--- config.mk ---
export PLATFORM = asap7
export DESIGN_NAME = conv_frame_seq
export DESIGN_NICKNAME = d
export VERILOG_FILES = /design/src/rtl/conv_frame_seq.sv
export SDC_FILE = /design/constraint.sdc
export NUM_CORES = 1
export LEC_CHECK = 0
export ABC_AREA = 1
export BUFFER_PORTS_ARGS = -buffer_cell BUFx2_ASAP7_75t_R
export CAP_MARGIN = 20
export CORE_MARGIN = 2
export CORE_UTILIZATION = 58
export CORNER = TC
export CTS_CLUSTER_SIZE = 25
export DETAILED_ROUTE_END_ITERATION = 7
export PLACE_DENSITY = 0.83
export SYNTH_ARGS = -nofsm -noshare
export SYNTH_HDL_FRONTEND = slang
export SYNTH_SLANG_ARGS = --single-unit
--- constraint.sdc ---
# times in ps, capacitances in fF
create_clock -name clk -period 920 [get_ports clk]
set_clock_uncertainty 20 [all_clocks]
set_input_delay 276 -clock clk [delete_from_list [all_inputs] [get_ports clk]]
set_output_delay 276 -clock clk [all_outputs]
set_load 3 [all_outputs]
--- src/rtl/conv_frame_seq.sv ---
// Frame-level slot scheduler for the KxK streaming convolution datapath: gates real pixel
// pushes, injects pad slots to flush the window, and produces the output-side markers.
module conv_frame_seq #(
  parameter int unsigned K          = 5,
  parameter int unsigned WIDTH_MAX  = 1920,
  parameter int unsigned HEIGHT_MAX = 1080,
  parameter int unsigned CW         = $clog2(WIDTH_MAX + 1),
  parameter int unsigned CH         = $clog2(HEIGHT_MAX + 1)
) (
  input  logic          clk,
  input  logic          rst,
  input  logic [CW-1:0] cfg_width_i,
  input  logic [CH-1:0] cfg_height_i,
  input  logic          s_tvalid_i,
  input  logic          s_tuser_i,
  input  logic          s_tlast_i,
  output logic          s_tready_o,
  output logic          step_o,
  output logic          inject_o,
  output logic [CH-1:0] out_row_o,
  output logic [CW-1:0] out_col_o,
  input  logic          m_tready_i,
  output logic          m_tvalid_o,
  output logic          m_tuser_o,
  output logic          m_tlast_o,
  output logic          busy_o,
  output logic          err_sof_o,
  output logic          err_eol_o
);

  localparam int unsigned HK = K / 2;
  localparam int unsigned NW = CW + CH + 1;

  localparam logic [1:0] StIdle  = 2'd0;
  localparam logic [1:0] StFill  = 2'd1;
  localparam logic [1:0] StRun   = 2'd2;
  localparam logic [1:0] StFlush = 2'd3;

  logic [1:0]    state_q, state_d;
  logic [CW-1:0] w_q;
  logic [NW-1:0] n_q, p_q, slot_q;
  logic [CW-1:0] in_col_q;
  logic [CH-1:0] out_row_q;
  logic [CW-1:0] out_col_q;
  logic          m_tvalid_q, err_sof_q, err_eol_q;

  logic          stall, in_open, real_acc, sof_start, step, inject, emit;
  logic          sof_bad, eol_bad;
  logic [CW-1:0] eff_w, cur_col, in_col_next;
  logic [NW-1:0] n_new, p_new;

  always_comb begin
    stall     = m_tvalid_q & ~m_tready_i;
    in_open   = (state_q == StIdle) |
                (((state_q == StFill) | (state_q == StRun)) & (slot_q < n_q));
    s_tready_o = ~stall & in_open;
    real_acc  = s_tvalid_i & s_tready_o;
    sof_start = real_acc & s_tuser_i & (state_q == StIdle);
    inject    = (state_q == StFlush) & ~stall;
    // A non-SOF pixel in IDLE is swallowed without advancing the datapath.
    step      = inject | (real_acc & ((state_q != StIdle) | s_tuser_i));
    emit      = step & ((state_q == StRun) | (state_q == StFlush));

    n_new = NW'(cfg_width_i) * NW'(cfg_height_i);
    p_new = NW'(HK) * NW'(cfg_width_i) + NW'(HK);

    // The SOF pixel is checked against the width being latched with it.
    eff_w       = (state_q == StIdle) ? cfg_width_i : w_q;
    cur_col     = (state_q == StIdle) ? '0 : in_col_q;
    in_col_next = (cur_col == eff_w - CW'(1)) ? '0 : cur_col + CW'(1);

    sof_bad = real_acc & ((state_q == StIdle) ? ~s_tuser_i : s_tuser_i);
    eol_bad = step & ~inject & (s_tlast_i != (cur_col == eff_w - CW'(1)));

    state_d = state_q;
    unique case (state_q)
      StIdle:  if (sof_start) state_d = (p_new <= NW'(1)) ? StRun : StFill;
      StFill:  if (step && slot_q == p_q - NW'(1)) state_d = StRun;
      StRun:   if (step && slot_q == n_q - NW'(1)) state_d = StFlush;
      StFlush: if (step && slot_q == n_q + p_q - NW'(1)) state_d = StIdle;
      default: state_d = StIdle;
    endcase
  end

  always_ff @(posedge clk) begin
    if (rst) begin
      state_q    <= StIdle;
      w_q        <= '0;
      n_q        <= '0;
      p_q        <= '0;
      slot_q     <= '0;
      in_col_q   <= '0;
      out_row_q  <= '0;
      out_col_q  <= '0;
      m_tvalid_q <= 1'b0;
      err_sof_q  <= 1'b0;
      err_eol_q  <= 1'b0;
    end else begin
      state_q   <= state_d;
      err_sof_q <= sof_bad;
      err_eol_q <= eol_bad;

      if (sof_start) begin
        w_q      <= cfg_width_i;
        n_q      <= n_new;
        p_q      <= p_new;
        slot_q   <= NW'(1);
        in_col_q <= in_col_next;
      end else if (step) begin
        slot_q <= slot_q + NW'(1);
        if (!inject) in_col_q <= in_col_next;
      end

      if (emit) begin
        m_tvalid_q <= 1'b1;
        if (slot_q == p_q) begin
          out_row_q <= '0;
          out_col_q <= '0;
        end else if (out_col_q == w_q - CW'(1)) begin
          out_row_q <= out_row_q + CH'(1);
          out_col_q <= '0;
        end else begin
          out_col_q <= out_col_q + CW'(1);
        end
      end else if (m_tready_i) begin
        m_tvalid_q <= 1'b0;
      end
    end
  end

  assign step_o     = step;
  assign inject_o   = inject;
  assign out_row_o  = out_row_q;
  assign out_col_o  = out_col_q;
  assign m_tvalid_o = m_tvalid_q;
  assign m_tuser_o  = m_tvalid_q & (out_row_q == '0) & (out_col_q == '0);
  assign m_tlast_o  = m_tvalid_q & (out_col_q == w_q - CW'(1));
  assign busy_o     = (state_q != StIdle);
  assign err_sof_o  = err_sof_q;
  assign err_eol_o  = err_eol_q;

endmodule

==> qor.txt, run 1 <==
Fmax - 1120 MHz
crit path DAT - 934 ps
grt ovf - 0
peak supply drop - 3.59 mV
worst-path fanout max - 5
Comb power frac - 0.832
Post-Place Cell Area - 212 um2
Worst Hold Slack - 47.3 ps
largest net degree at the start of global routing - 50
Main synth FF type - DFFHQNx1
hold crit path type - reg -> reg
max-cap violations - 0
# H-tree levels - 3
reg2reg path depth - 14
syn nets - 1907
Synth cell types - 44
top-area cell type share of the netlist area - 0.153
TritonCTS buffer count - 9
Die X - 22.7 um
register area share after synthesis - 0.153
FFs w/ async S/R, synth - 0
# setup viols final - 0
Largest delay share family, worst path - adder cells
post-DP HPWL - 3.36 mm
Syn Inst Count - 1798
CTS tree - done
Adder-Cell Fraction of Synth Area - 0.0865
Rows - 68
xor/xnor cell area share of the yosys netlist - 0.182
worst slew pin tran - 170 ps
R2R setup slack - 321 ps
Layout area overhead - 6.23%
cell taking the most area after synthesis - DFFHQNx1
sequential fraction of design power - 0.121
Die Height - 22.7 um
Mean Syn Cell Area - 0.112 um2
# diodes - 0
yosys warns - 1
Clock Root Buffer - BUFx4
CP max-delay cell - FAx1
Mapped Area - 202 um2
number of global-route vias before repair - 13301
Setup CP Type - in -> reg
Initial Utilization - 0.592
status - finished, final reports clean
hold path cells - 1
share of cells above drive strength 1 - 0.345
Commonest cells post-synth - INVx1 (316), XOR2x2 (176), AND2x2 (168), NAND2x1 (162), NOR2x1 (153)
wire per inst - 1.92 um
complex-gate fraction of the synthesized area - 0.165
P_int - 0.955 mW
WP depth - 24
power share of the clock group - 0.047
most common cell in the netlist - INVx1
Max-slew headroom - 0.469
Fill cells - 1703
core outline area - 341 um2
slack of the critical path - 28.9 ps
Critical Path End Type - flop
Setup crit start kind - input port
# clock sinks - 106
Worst EP required - 963 ps
register bit total from synthesis - 106
Total Routing Usage GR - 0.0918
Fin. Hold Viols - 0
DRC Markers - 0
largest family of logic cells by synthesized area - simple AND/OR/NAND/NOR gates
Pwr per Cell Area - 8480 nW/um2
Switching Share - 0.475
post-route cell area - 214 um2
RSZ-0062 raised after global routing - false
CTS resizes - 0
Buf/Inv on CP - 4
crit-path max cell delay - 72 ps
first-pass GRT wire length - 6.30 mm
initial DRC count - 285
fin nets - 1986
Routed WL - 3.88 mm
Simple-Gate Fraction of Synth Area - 0.313
routed length on M2 - 1.44 mm
WL M3 - 2.00 mm
Psw - 0.863 mW
setup bufs post-CTS - 0
Skew-Pair Late Insertion Delay - 72 ps
post-layout util - 0.629
Final Max Slew Viols - 0
M4 wire length - 360 um
cell mode on critical path - FAx1
pre-CTS setup slack - -62.1 ps
CP cell instances - BUFx2 > AND2x2 > FAx1 > INVx1 > AND2x2 > FAx1 > XOR2x2 > FAx1 > FAx1 > INVx1 > FAx1 > OA21x2 > OAI22x1 > NAND2x1 > AO22x2 > OAI21x1 > AO21x1 > AO21x1 > NAND2x1 > AO21x1 > BUFx3 > OAI21x1 > AOI21x1 > OAI22x1
clock slew at reported path FFs - 30 ps
fin crit share - 0.969
clock buffer depth - 2
Final GP Congestion - 0.599
Via Count - 14303
vias per cell - 7.09
LEAKAGE - 189 nW
Sum Neg Setup Slack - 0 ps
die area - 513 um2
Antenna Violating Nets Remaining - 0
top post-synthesis cells by area - DFFHQNx1 (15%), XOR2x2 (14%), FAx1 (8.2%), AND2x2 (7.3%), NAND2x1 (7.0%)
Ports - 59
First-pass DRT Iterations - 4
number of port buffers - 58
Final min period - 891 ps
# hold bufs at CTS - 0
power groups by stage:
stage	clock network (mW)	registers [mW]	logic, mW
floorplan	0	0.201	1.37
global placement	0	0.225	1.48
detailed placement	0	0.226	1.51
CTS	0.0867	0.219	1.51
global route	0.0902	0.221	1.58
finish	0.0862	0.220	1.51
state kept, by name, summed over array words and instances, names as in the netlist:
| signal | count |
|---|---|
| p_q | 12 |
| err_sof_o | 1 |
| m_tvalid_o | 1 |
| err_eol_o | 1 |
| w_q | 11 |
| slot_q | 23 |
| out_col_o | 11 |
| n_q | 22 |
| in_col_q | 11 |
| state_q | 2 |
| out_row_o | 11 |
logic make-up (layout without fill, tap and decap cells):
logic type | count (synthesis) | count (layout)
buf+inv | 397 | 481
compound gates | 298 | 298
xor+xnor | 229 | 229
flops | 106 | 106
fa+ha+maj | 88 | 88
simple gates | 680 | 680
area by class of cell:
cell class                      instances  area [um2]  area share
Multi-Input combinational cell       1295         151       0.703
Sequential cell                       106        30.9       0.144
Inverter                              321        14.1      0.0659
Timing Repair Buffer                  144        12.2      0.0567
Tap cell                              136        3.97      0.0185
Clock buffer                           12        1.55     0.00721
Clock inverter                          4       0.904     0.00422
path summary, 6_finish.rpt:
path	from	end
worst min-delay path	p_q[3]$_SDFFE_PP0P_	p_q[3]$_SDFFE_PP0P_
worst min register to register	p_q[3]$_SDFFE_PP0P_	p_q[3]$_SDFFE_PP0P_
worst max register to register	state_q[1]$_SDFFE_PP0P_	err_eol_o$_SDFF_PP0_
worst max-delay path	cfg_height_i[3]	n_q[21]$_SDFFE_PP0P_
metal layers:
metal	share of wire	global-route usage	vias to the layer above
M7	0	0	-
M6	0	0	0
M5	0.021	0.0159	2
M4	0.093	0.0170	88
M3	0.51	0.197	790
M2	0.37	0.212	7821
M1	-	-	5602
cells in the final DEF, fill, tap and decap left out, types with 5 or more instances in the layout:
master / count
AND2x2: 166
AND2x4: 5
AND3x1: 72
AND4x1: 11
AND5x1: 5
AO21x1: 79
AO22x1: 19
AO32x1: 16
AOI211x1: 8
AOI21x1: 54
BUFx2: 59
BUFx3: 79
BUFx4: 9
BUFx6f: 7
DFFHQNx1: 106
FAx1: 81
INVx1: 316
MAJx2: 7
NAND2x1: 162
NAND3x1: 19
NOR2x1: 153
NOR2x2: 6
NOR3x1: 13
OA211x2: 7
OA21x2: 42
OAI21x1: 51
OAI22x1: 14
OR2x2: 17
OR3x1: 30
OR4x1: 10
OR5x1: 5
XNOR2x2: 50
XOR2x2: 176
metrics by stage:
| step | total power, mW | instances |
|---|---|---|
| after floorplan | 1.57 | 1798 |
| after global placement | 1.71 | 1999 |
| after detailed placement | 1.73 | 2000 |
| after CTS | 1.82 | 2016 |
| after global routing | 1.89 | 2018 |
| final | 1.82 | 2018 |
(Power assumes the default switching activity.)
==> run 2, diff against run 1 <==
CORE_UTILIZATION = 64   (was 58)
PLACE_DENSITY = 0.86   (was 0.83)
clock period = 960 ps   (was 920 ps; I/O delays follow)
==> run 2 against run 1 <==
Effect of this change:
- non-clock buffer count down 43
- worst setup slack gained 22 ps
- power decreased by 4.8%
- first-iteration DRC count down 10%
- sequential power down 4%
- global-route usage is 0.89 points higher
- critical path type unchanged
- largest power group unchanged
==> qor.txt, run 2 (synthesized netlist as in run 1, its figures left out) <==
Pwr per Cell Area - 8210 nW/um2 (-3.1%)
reg2reg path depth - 14 (unchanged)
Worst EP required - 993 ps (+30 ps)
max-cap violations - 0 (unchanged)
hold crit path type - reg -> reg
Setup CP Type - in -> reg
Worst Hold Slack - 46.3 ps (-0.988 ps)
Fin. Hold Viols - 0 (unchanged)
wire per inst - 2.00 um (+3.9%)
GR Util M4 - 0.0199 (+0.00289)
# hold bufs at CTS - 0 (unchanged)
GR peak layer - M2
leading cell type in the layout, fill and taps excluded - INVx1
Clock Root Buffer - BUFx4
Routed WL - 3.94 mm (+1.4%)
post-route cell area - 211 um2 (-1.7%)
critical hold path startpoint - w_q[7]$_SDFFE_PP0P_
clock buffer depth - 2 (unchanged)
worst-path fanout max - 6 (+1)
initial DRC count - 256 (-10%)
Critical Path End Type - flop
clock slew at reported path FFs - 34 ps (+4 ps)
Die X - 21.8 um (-4.0%)
post-DP HPWL - 3.32 mm (-1.3%)
CTS resizes - 0 (unchanged)
number of global-route vias before repair - 13599 (+2.2%)
CTS tree - done
Most flops, register - slot_q
# clock sinks - 106 (unchanged)
fin crit share - 0.947
core outline area - 310 um2 (-9.1%)
hold path cells - 1 (unchanged)
die area - 473 um2 (-7.8%)
Final GP Congestion - 0.606 (+1.2%)
Largest register FFs - 23 (unchanged)
Initial Utilization - 0.651 (+0.0595)
setup bufs post-CTS - 0 (unchanged)
Rows - 65 (-4.4%)
M2 Track Usage GR - 0.231 (+0.0194)
Post-Place Cell Area - 208 um2 (-1.8%)
Max-slew headroom - 0.497 (+0.0277)
WHS Endpoint - w_q[7]$_SDFFE_PP0P_
r2r startpoint - state_q[1]$_SDFFE_PP0P_
crit path DAT - 942 ps (+8 ps)
grt ovf - 0 (unchanged)
# H-tree levels - 3 (unchanged)
RSZ-0062 raised after global routing - false
reg-to-reg endpoint - n_q[20]$_SDFFE_PP0P_
M3 Resource Use GR - 0.210 (+0.0130)
Die Height - 21.8 um (-4.0%)
commonest non-fill, non-tap cells in the layout - INVx1 (316), XOR2x2 (176), AND2x2 (166)
Ports - 59 (unchanged)
first-pass GRT wire length - 6.41 mm (+1.9%)
Fmax - 1100 MHz
Via Count - 14287 (-0.11%)
largest net degree at the start of global routing - 49 (-2.0%)
Final min period - 909 ps
R2R setup slack - 341 ps (+19 ps)
fin nets - 1943 (-2.2%)
First-pass DRT Iterations - 4 (unchanged)
peak supply drop - 3.07 mV (-15%)
vias per cell - 7.26 (+2.4%)
number of port buffers - 58 (unchanged)
# diodes - 0 (unchanged)
Pwr Total - 1.73 mW (-4.8%)
Antenna Violating Nets Remaining - 0 (unchanged)
TritonCTS buffer count - 9 (unchanged)
LEAKAGE - 184 nW (-2.5%)
Layout area overhead - 4.38%
share of cells above drive strength 1 - 0.330 (-0.0153)
Top Registers - slot_q x23, n_q x22, p_q x12
Total Routing Usage GR - 0.101 (+0.00891)
Final Max Slew Viols - 0 (unchanged)
worst slew pin tran - 161 ps (-8.86 ps)
DRC Markers - 0 (unchanged)
# setup viols final - 0 (unchanged)
status - finished, final reports clean
Skew-Pair Late Insertion Delay - 72 ps (about the same)
Setup crit start kind - input port
-- run 2: cell count changes in the layout (fill, tap and decap cells not counted), sizes merged --
cell and delta:
BUF -44, CKINVDC +1
-- run 2: report_power, final --
part / leakage [nW] / internal, mW / total (mW) / switching, mW
registers: 23.4 / 0.169 / 0.211 / 0.0418
logic: 158 / 0.690 / 1.43 / 0.743
clock network: 2.84 / 0.0357 / 0.0869 / 0.0511
total: 184 / 0.895 / 1.73 / 0.836
-- run 2: worst max-delay path: stages --
cell and delay [ps]:
BUFx2 22, AND2x2 25, FAx1 39, INVx1 19, FAx1 62, XOR2x2 48, FAx1 41, INVx1 19
FAx1 96, AOI22x1 42, INVx1 18, OAI22x1 18, NAND2x1 13, AO22x2 29, OAI21x1 15, AO21x1 24
AO21x1 24, NAND2x1 12, AO21x1 26, BUFx3 20, OAI21x1 13, AOI21x1 13, OAI22x1 12
-- run 2: area by class of cell --
type                    count  area [um2]
multi-input cells        1295         151
clock buffers              11        1.56
flip-flops and latches    106        30.9
repair buffers            101        8.28
clock inverters             5        1.21
inverters                 321        14.1
fillers                  1490        99.2
well taps                 130        3.79
-- run 2: layer usage --
metal  share of wire  wire, um  vias up
M1                 -         -     5512
M3              0.50      1960      907
M4              0.11       418      129
M6           0.00025         1        2
M7           0.00076         3        -
M2              0.36      1430     7733
M5             0.031       123        4
-- run 2: through the flow --
| stage | util | setup WS [ps] | cells | setup TNS, ps |
|---|---|---|---|---|
| final | 0.680 | 51.2 | 1969 | 0 |
| after global routing | 0.680 | 27.2 | 1969 | 0 |
| after CTS | 0.680 | 53.5 | 1969 | 0 |
| after detailed placement | 0.671 | -21.9 | 1953 | -74.5 |
| after global placement | 0.670 | -12.5 | 1952 | -22.1 |
| after floorplan | - | -33.5 | 1798 | -57.9 |
-- run 2: worst max-delay path by stage --
| stage | to | from | cells past startpoint | slack [ps] |
|---|---|---|---|---|
| 2_1_floorplan | n_q[19]$_SDFFE_PP0P_ | cfg_width_i[3] | 22 | -34 |
| 3_3_place_gp | n_q[19]$_SDFFE_PP0P_ | cfg_height_i[3] | 21 | -13 |
| 3_5_place_dp | n_q[19]$_SDFFE_PP0P_ | cfg_height_i[3] | 21 | -22 |
| 4_1_cts | n_q[21]$_SDFFE_PP0P_ | cfg_height_i[3] | 23 | 54 |
| 5_1_grt | n_q[20]$_SDFFE_PP0P_ | cfg_height_i[4] | 23 | 27 |
| 6_report | n_q[21]$_SDFFE_PP0P_ | cfg_height_i[3] | 23 | 51 |
==> run 3, diff against run 2 <==
==> constraint.sdc (replaced) <==
# times in ps, capacitances in fF
create_clock -name clk -period 960 [get_ports clk]
set_clock_uncertainty 20 [all_clocks]
set_input_delay 192 -clock clk [delete_from_list [all_inputs] [get_ports clk]]
set_output_delay 192 -clock clk [all_outputs]
set_load 3 [all_outputs]
==> run 3 against run 2 <==
Effect of this change:
- via count down 1.2%
- sequential power is essentially flat
- highest routed layer unchanged
- critical endpoint is now n_q[19]$_SDFFE_PP0P_
- cell count down 1.8%
- largest cell class unchanged
- largest power group unchanged
- worst hold slack better by 1.5 ps
- register-to-register slack got worse by 10 ps
==> qor.txt, run 3 (synthesized netlist as in run 1, its figures left out) <==
status - finished, final reports clean
Final GP Congestion - 0.605 (-0.15%)
post-layout util - 0.665 (-0.0144)
CTS tree - done
peak supply drop - 3.93 mV (+28%)
die area - 473 um2 (unchanged)
clock slew at reported path FFs - 30 ps (-4 ps)
hold path cells - 2 (+1)
Rows - 65 (unchanged)
Initial Utilization - 0.651 (unchanged)
hold crit path type - reg -> reg
Worst EP required - 995 ps (+2 ps)
commonest non-fill, non-tap cells in the layout - INVx1 (316), XOR2x2 (176), AND2x2 (168)
pre-CTS setup slack - -1.30 ps (+20.6 ps)
# diodes - 0 (unchanged)
crit-path max cell delay - 123 ps (+27 ps)
Fill cells - 1618 (+8.6%)
RSZ-0062 raised after global routing - false
wire per inst - 2.02 um (+0.98%)
post-DP HPWL - 3.30 mm (-0.47%)
# clock sinks - 106 (unchanged)
# hold bufs at CTS - 0 (unchanged)
CP max-delay cell - FAx1
initial DRC count - 245 (-4.3%)
Layout area overhead - 2.17%
R2R setup slack - 330 ps (-10 ps)
Fmax - 1130 MHz (+2.9%)
Ports - 59 (unchanged)
First-pass DRT Iterations - 4 (unchanged)
core outline area - 310 um2 (unchanged)
Via Count - 14117 (-1.2%)
Antenna Violating Nets Remaining - 0 (unchanged)
crit path DAT - 919 ps (-23 ps)
Setup crit start kind - input port
Fin. Hold Viols - 0 (unchanged)
Clock Root Buffer - BUFx4
slack of the critical path - 76.9 ps (+25.7 ps)
Critical path origin - cfg_height_i[4]
share of cells above drive strength 1 - 0.316 (-0.0141)
Largest register FFs - 23 (unchanged)
CP cell instances - BUFx2 > AND2x2 > FAx1 > INVx1 > FAx1 > XOR2x2 > FAx1 > INVx1 > FAx1 > AOI22x1 > INVx1 > OAI22x1 > NAND2x1 > AO22x1 > OAI21x1 > AO21x1 > AO21x1 > NAND2x1 > AO21x1 > XOR2x2 > AO22x1
TritonCTS buffer count - 9 (unchanged)
Final Max Slew Viols - 0 (unchanged)
Critical Path End Type - flop
Top Registers - slot_q x23, n_q x22, p_q x12
DRC Markers - 0 (unchanged)
grt ovf - 0 (unchanged)
Pwr Total - 1.67 mW (-3.3%)
max-cap violations - 0 (unchanged)
Post-Place Cell Area - 205 um2 (-1.6%)
vias per cell - 7.30 (+0.60%)
Final min period - 883 ps (-25.7 ps)
fin crit share - 0.920 (-0.0268)
reg2reg path depth - 13 (-1)
Most flops, register - slot_q
first-pass GRT wire length - 6.28 mm (-2.1%)
CTS resizes - 0 (unchanged)
Total Routing Usage GR - 0.0987 (-0.00199)
LEAKAGE - 178 nW (-3.2%)
Routed WL - 3.90 mm (-0.81%)
# H-tree levels - 3 (unchanged)
Max-slew headroom - 0.472 (-0.0254)
leading cell type in the layout, fill and taps excluded - INVx1
Die Height - 21.8 um (unchanged)
Die X - 21.8 um (unchanged)
cell mode on critical path - FAx1
Skew-Pair Late Insertion Delay - 71 ps (about the same)
fin nets - 1909 (-1.7%)
worst-path fanout max - 12 (+6)
reg-to-reg endpoint - slot_q[3]$_SDFFE_PP0P_
number of port buffers - 58 (unchanged)
Pwr per Cell Area - 8120 nW/um2 (-1.2%)
setup bufs post-CTS - 0 (unchanged)
Critical Path End - n_q[19]$_SDFFE_PP0P_
number of global-route vias before repair - 13126 (-3.5%)
clock buffer depth - 2 (unchanged)
r2r startpoint - state_q[1]$_SDFFE_PP0P_
# setup viols final - 0 (unchanged)
largest net degree at the start of global routing - 50 (+2.0%)
worst slew pin tran - 169 ps (+8.14 ps)
post-route cell area - 206 um2 (-2.1%)
Setup CP Type - in -> reg
-- run 3: critical path: cells and delay by family --
kind                     cells  cell delay (ps)
AND/OR/NAND/NOR              3               59
adder cells (fa/ha/maj)      4              277
AO/OA/AOI/OAI                8              214
buffers and inverters        4               90
XOR/XNOR                     2               83
-- run 3: per-stage QoR --
stage / hold slack [ps] / instances / setup TNS, ps
after CTS: 47.5 / 1934 / 0
after detailed placement: 47.7 / 1919 / -1.30
final: 47.8 / 1934 / 0
after floorplan: 42.3 / 1798 / 0
after global routing: 49.6 / 1934 / 0
after global placement: 47.9 / 1918 / 0
-- run 3: final cells by class --
class / instances / area, um2 / area share
well taps: 130 / 3.79 / 0.0184
clock buffers: 11 / 1.06 / 0.00516
flip-flops and latches: 106 / 30.9 / 0.150
inverters: 321 / 14.1 / 0.0685
multi-input cells: 1295 / 151 / 0.731
repair buffers: 67 / 5.13 / 0.0249
clock inverters: 4 / 0.539 / 0.00262
-- run 3: worst min path at each step --
stage | slack [ps] | start | endpoint
4_1_cts | 48 | w_q[3]$_SDFFE_PP0P_ | w_q[3]$_SDFFE_PP0P_
2_1_floorplan | 42 | p_q[3]$_SDFFE_PP0P_ | p_q[3]$_SDFFE_PP0P_
3_3_place_gp | 48 | w_q[3]$_SDFFE_PP0P_ | w_q[3]$_SDFFE_PP0P_
6_report | 48 | in_col_q[3]$_SDFFE_PP0P_ | in_col_q[3]$_SDFFE_PP0P_
3_5_place_dp | 48 | w_q[3]$_SDFFE_PP0P_ | w_q[3]$_SDFFE_PP0P_
5_1_grt | 50 | w_q[3]$_SDFFE_PP0P_ | w_q[3]$_SDFFE_PP0P_
-- run 3: where the power goes --
group | total (mW) | internal (mW) | switching, mW
clock | 0.0658 | 0.0212 | 0.0447
sequential | 0.212 | 0.169 | 0.0424
combinational | 1.40 | 0.661 | 0.735
-- run 3: layer usage --
layer	track usage	routed length [um]	vias up
M4	0.0201	423	86
M5	0.0168	79	2
M6	0	0	2
M1	-	-	5442
M2	0.226	1380	7748
M7	0.000472	1	-
M3	0.212	2020	837
